--- src/rtl/npu_config_regfile.sv ---
// Shadow/active configuration register file for the NPU: per-PE, memory and network
// config words behind a write handshake, with atomic shadow-to-active commit and readback.
module npu_config_regfile #(
    parameter int DATA_WIDTH = 32,
    parameter int NUM_PE     = 16,
    parameter int ADDR_WIDTH = 6,
    parameter bit SHADOW_EN  = 1'b1
) (
    input  logic                         clk,
    input  logic                         rst_n,
    input  logic                         wr_valid,
    output logic                         wr_ready,
    input  logic [ADDR_WIDTH-1:0]        wr_addr,
    input  logic [DATA_WIDTH-1:0]        wr_data,
    output logic                         wr_err,
    input  logic                         commit,
    output logic                         commit_done,
    input  logic                         rd_req,
    input  logic [ADDR_WIDTH-1:0]        rd_addr,
    input  logic                         rd_active,
    output logic                         rd_valid,
    output logic [DATA_WIDTH-1:0]        rd_data,
    output logic                         rd_err,
    output logic [NUM_PE*DATA_WIDTH-1:0] pe_config,
    output logic [DATA_WIDTH-1:0]        memory_config,
    output logic [DATA_WIDTH-1:0]        network_config
);

    localparam int NUM_WORDS = NUM_PE + 2;
    localparam logic [ADDR_WIDTH-1:0] CTRL_ADDR = ADDR_WIDTH'(NUM_PE + 2);

    typedef enum logic {
        IDLE,
        COMMIT
    } state_t;

    state_t state_reg;

    logic [DATA_WIDTH-1:0] shadow_reg [NUM_WORDS];
    logic [DATA_WIDTH-1:0] active_reg [NUM_WORDS];

    logic wr_fire;
    logic ctrl_commit;
    logic commit_go;
    logic wr_oor;

    assign wr_ready    = (state_reg == IDLE);
    assign wr_fire     = wr_valid && (state_reg == IDLE);
    assign wr_oor      = wr_addr > CTRL_ADDR;
    assign ctrl_commit = wr_fire && (wr_addr == CTRL_ADDR) && wr_data[0];
    assign commit_go   = (state_reg == IDLE) && (commit || ctrl_commit);

    // One shadow/active pair per addressable word; the address decode is per entry.
    genvar gi;
    generate
        for (gi = 0; gi < NUM_WORDS; gi++) begin : g_word
            localparam logic [ADDR_WIDTH-1:0] WORD_ADDR = ADDR_WIDTH'(gi);
            logic word_wr;

            assign word_wr = wr_fire && (wr_addr == WORD_ADDR);

            always_ff @(posedge clk or negedge rst_n) begin
                if (!rst_n) begin
                    shadow_reg[gi] <= '0;
                end else if (word_wr) begin
                    shadow_reg[gi] <= wr_data;
                end
            end

            if (SHADOW_EN) begin : g_shadow
                // Whole bank moves on the single COMMIT edge, so consumers never see a mix.
                always_ff @(posedge clk or negedge rst_n) begin
                    if (!rst_n) begin
                        active_reg[gi] <= '0;
                    end else if (state_reg == COMMIT) begin
                        active_reg[gi] <= shadow_reg[gi];
                    end
                end
            end else begin : g_through
                always_ff @(posedge clk or negedge rst_n) begin
                    if (!rst_n) begin
                        active_reg[gi] <= '0;
                    end else if (word_wr) begin
                        active_reg[gi] <= wr_data;
                    end
                end
            end
        end

        for (gi = 0; gi < NUM_PE; gi++) begin : g_pe_out
            assign pe_config[gi*DATA_WIDTH +: DATA_WIDTH] = active_reg[gi];
        end
    endgenerate

    assign memory_config  = active_reg[NUM_PE];
    assign network_config = active_reg[NUM_PE+1];

    always_ff @(posedge clk or negedge rst_n) begin
        if (!rst_n) begin
            state_reg   <= IDLE;
            wr_err      <= 1'b0;
            commit_done <= 1'b0;
        end else begin
            wr_err      <= wr_fire && wr_oor;
            commit_done <= (state_reg == COMMIT);
            case (state_reg)
                IDLE:    if (commit_go) state_reg <= COMMIT;
                COMMIT:  state_reg <= IDLE;
                default: state_reg <= IDLE;
            endcase
        end
    end

    // Read mux; the control register and out-of-range addresses both read as zero.
    logic [DATA_WIDTH-1:0] rd_data_next;
    logic                  rd_err_next;

    always_comb begin
        rd_data_next = '0;
        rd_err_next  = rd_addr > CTRL_ADDR;
        for (int i = 0; i < NUM_WORDS; i++) begin
            if (rd_addr == ADDR_WIDTH'(i)) begin
                rd_data_next = rd_active ? active_reg[i] : shadow_reg[i];
            end
        end
    end

    always_ff @(posedge clk or negedge rst_n) begin
        if (!rst_n) begin
            rd_valid <= 1'b0;
            rd_data  <= '0;
            rd_err   <= 1'b0;
        end else begin
            rd_valid <= rd_req;
            rd_data  <= rd_req ? rd_data_next : '0;
            rd_err   <= rd_req && rd_err_next;
        end
    end

endmodule

--- config.mk ---
export PLATFORM = ihp-sg13g2
export DESIGN_NAME = npu_config_regfile
export DESIGN_NICKNAME = d
export VERILOG_FILES = /design/src/rtl/npu_config_regfile.sv
export SDC_FILE = /design/constraint.sdc
export NUM_CORES = 2
export LEC_CHECK = 0
export ABC_AREA = 0
export BUFFER_PORTS_ARGS = -buffer_cell sg13g2_buf_2
export CAP_MARGIN = 10
export CORE_MARGIN = 24
export CORE_UTILIZATION = 50
export CTS_CLUSTER_DIAMETER = 200
export CTS_CLUSTER_SIZE = 4
export DETAILED_ROUTE_END_ITERATION = 7
export PLACE_DENSITY = 0.83
export SYNTH_ARGS = -nofsm -noshare
export SYNTH_HDL_FRONTEND = slang
export SYNTH_SLANG_ARGS = --single-unit
--- constraint.sdc ---
create_clock -name clk -period 1.5 [get_ports clk]
set_input_delay 0.075 -clock clk [delete_from_list [all_inputs] [get_ports clk]]
set_output_delay 0.075 -clock clk [all_outputs]
set_load 0.01 [all_outputs]
==> impl_summary.md <==
Synth
The total nets after synthesis is 3922. After synthesis the netlist holds a flip-flop and latch count of 1189. Of the post-synthesis cell area, the dominant cell type holds 0.5860. The warning count from the yosys run is 1. The average cell area after synthesis is 25.68 µm². After technology mapping, the gate count stands at 3872. For this run, the register share of the synthesized area comes to 0.5860. The distinct cell type count of the synthesized netlist is 35. After synthesis, the cell types taking the most area are dfrbpq_1, mux2_1, a22oi_1, buf_8, buf_4. Of all cell types, the one taking the most synthesized area is dfrbpq_1. The netlist area before placement is 99420 µm².

Worst setup path
The type of origin of the critical path is a flop. The source of the worst register-to-register timing path is state_reg. Measured in cells, the most critical reg-to-reg path has a length of 6. For the worst setup path, the data required time is 1810 ps. By startpoint and endpoint, the worst setup path is classified as reg -> reg.

The maximum fanout count along the critical path is 8. Setup slack on the worst reg-to-reg path comes out at 20 ps. At the worst endpoint, the arrival time is 1790 ps.

The endpoint type of the worst setup path is a flop. The endpoint of the worst-slack reg-to-reg timing path is pe_config[461].

Min path
The launch point of the worst hold path is wr_addr[1]. The path with the worst hold slack has its endpoint at shadow_reg[190]. The min-delay analysis places its worst path in the category in -> reg. The worst hold path passes through 4 cells.

Floorplanning
The floorplan step set the die height to 493.9 µm. The number of tap cells inserted is 0. The cell row count is 117. The area of the placeable core is 197000 µm².

The die width is 493.9 µm. The die covers 243900 µm². The initial standard-cell utilization of the core is 0.5047. The I/O pin count is 663.

Clocking
After clock tree synthesis, the clock-pin slew on the worst setup and hold paths is 20 ps. The CTS sink count is 1189. The root buffer cell is buf_16. The insertion delay to the later sink of the worst-skew pair is 430 ps.

The maximum buffer depth of the clock tree is 4. CTS built an H-tree with a depth of 6. In this run, CTS created clock tree buffers numbering 379. TritonCTS built the clock tree.

Power and ir drop
In this run the power density over the cells is 872.5 nW/µm². The total power is 112.3 mW. IR analysis of the VDD net gives a maximum drop of 0.02171 V. The leakage power of the design is 5750 nW.

Job
The count of max-cap constraint violations is 0.

Timing
For the final database, setup skew stands at 15.20 ps. At the pin with the least slew margin, the transition time is 540.6 ps. Setup repair after global routing could not meet its margin everywhere. The worst path needs 1478 ps of the cycle, external delays included. Of the available clock period, the critical path in the final layout requires 0.9857. The final count of pins violating max slew is 0. The max-fanout violation count was 1. The worst pin sits at a relative slew slack of 0.7844. The total setup violations reported at the end of the flow is 0.

The number of hold violations in the final report is 0. Timing would allow up to 676.4 MHz.

Outcome
The final reports fail on max-fanout violations. The flow ran to the end, but the final reports show violations.

Layout
Of the cells placed in the final design, the portion with a size suffix greater than 1 is 0.2739. 0 antenna diodes ended up in the layout. Leaving out fill and tap cells, the most frequent cells in the layout are mux2_1, dfrbpq_1, buf_2. The number of flip-flops in the largest register is 576.

The most common cell after layout, fill and taps aside is mux2_1. The finished layout holds 5437 standard cells, fillers aside. The final-stage net count is 5465. Compared with the post-synthesis result, the final layout area differs by 29.42%.

Routing
The vias after detailed routing is 42.62k. The DRC violation total after the first TritonRoute iteration is 4067. The number of optimization iterations in the first detailed-route pass is 6.

The aggregate routed wire length is 306300 µm. Dividing the detail-routed wire length by the instance count gives 56.34 µm. The detail route stage leaves a number of antenna-violating nets equal to 0. In the routed design, unresolved DRC markers number 0. Dividing the detail-routed via count by the number of cells gives 7.838.

Place
The routability congestion estimate is 0.5783. Buffers placed on the I/O ports in this run total 662. The instance count after placement with tap cells included is 4991.

The detailed-placement wirelength estimate is 219800 µm.

GRT
After global routing the overflow that remains totals 0. The first-pass GRT wire length is 419900 µm. The pin count of the biggest net entering global routing is 17.

The via count of the first global-routing pass was 42.52k. Across every metal layer, demand over resource in global routing totals 0.1568. The initial antenna violation count is 2.
[layer usage]
metal	track usage	up-vias	share of wire	wire length, µm
Metal4	0.01999	117	0.081	24680
Metal2	0.3652	21480	0.47	142900
Metal3	0.2524	2612	0.45	137000
Metal5	0.001676	-	0.0059	1817
Metal1	-	18410	-	-
[kinds of logic after synthesis]
logic type | share of synthesized area
compound gates | 0.04715
flops | 0.5860
simple gates | 0.03026
buf+inv | 0.05195
mux | 0.2847
[where the power goes]
group	internal (mW)	total (mW)	switching [mW]
Clock	38.7	53.0	14.2
Sequential	48.1	50.6	2.50
Combinational	4.52	8.72	4.20
[synthesized netlist by cell type]
master    number
dfrbpq_1    1189
nor3_1         7
nor3_2        10
a221oi_1      31
nor4_2         1
buf_8         80
mux2_1      1503
nor4_1         5
nor2b_2        3
nand3b_1       2
nor2_2         6
nand4_1       43
or2_2          1
a22oi_1      271
mux4_1        27
nand2b_1      26
nand2_2        2
and3_1         7
nand3_1       37
buf_1        140
inv_2          2
inv_1         11
and2_2         1
and2_1        19
nor2b_1        5
and4_1        20
nand2_1       89
a21o_1        10
buf_4        100
buf_16         5
o21ai_1       41
nor2_1        32
a21oi_1       88
buf_2         56
or2_1          2
[layout make-up]
type                       count  area [µm²]
fill                        7638       68330
sequential                  1189       58250
multi-input combinational   2289       36010
clock buffer                 401       18190
timing repair buffer        1543       16130
inverter                      13       74.39
clock inverter                 2       12.70
[critical path: stages (launching register included)]
cell and delay, ps:
dfrbpq_1 200, buf_8 110, buf_8 100, buf_2 160
buf_1 280, buf_1 280, mux2_1 220
[timing repair]
| item | CTS | global route |
|---|---|---|
| hold buffers | 43 | 0 |
| setup buffers | 0 | 0 |
| hold endpoints to repair | 222 | 0 |
| endpoints found under the setup margin | 0 | 61 |
| resized for setup | 0 | 14 |
[per-stage QoR]
step / setup slack (ps) / area, µm² / TNS, ps / hold WS [ps] / utilization
after global placement: -267.2 / 109700 / -2652 / 200.9 / 0.5569
after detailed placement: -333.3 / 109700 / -4145 / 207.4 / 0.5570
after floorplan: 351.9 / 99420 / 0 / 107.2 / -
final: 21.50 / 128700 / 0 / 115.2 / 0.6531
after global routing: -22.93 / 128700 / -73.23 / 55.25 / 0.6531
after CTS: 29.06 / 128600 / 0 / 32.38 / 0.6530
[how the worst max path moves through the flow]
stage / from / to / slack (ps) / depth (start not counted)
floorplan: rd_addr[4] / rd_data[28] / 350 / 10
global placement: rd_addr[4] / rd_data[7] / -270 / 10
detailed placement: rd_addr[4] / rd_data[7] / -330 / 10
CTS: state_reg / pe_config[52] / 30 / 6
global route: state_reg / shadow_reg[24] / -20 / 8
finish: state_reg / pe_config[461] / 20 / 6
Power figures use the tool's default switching activity.
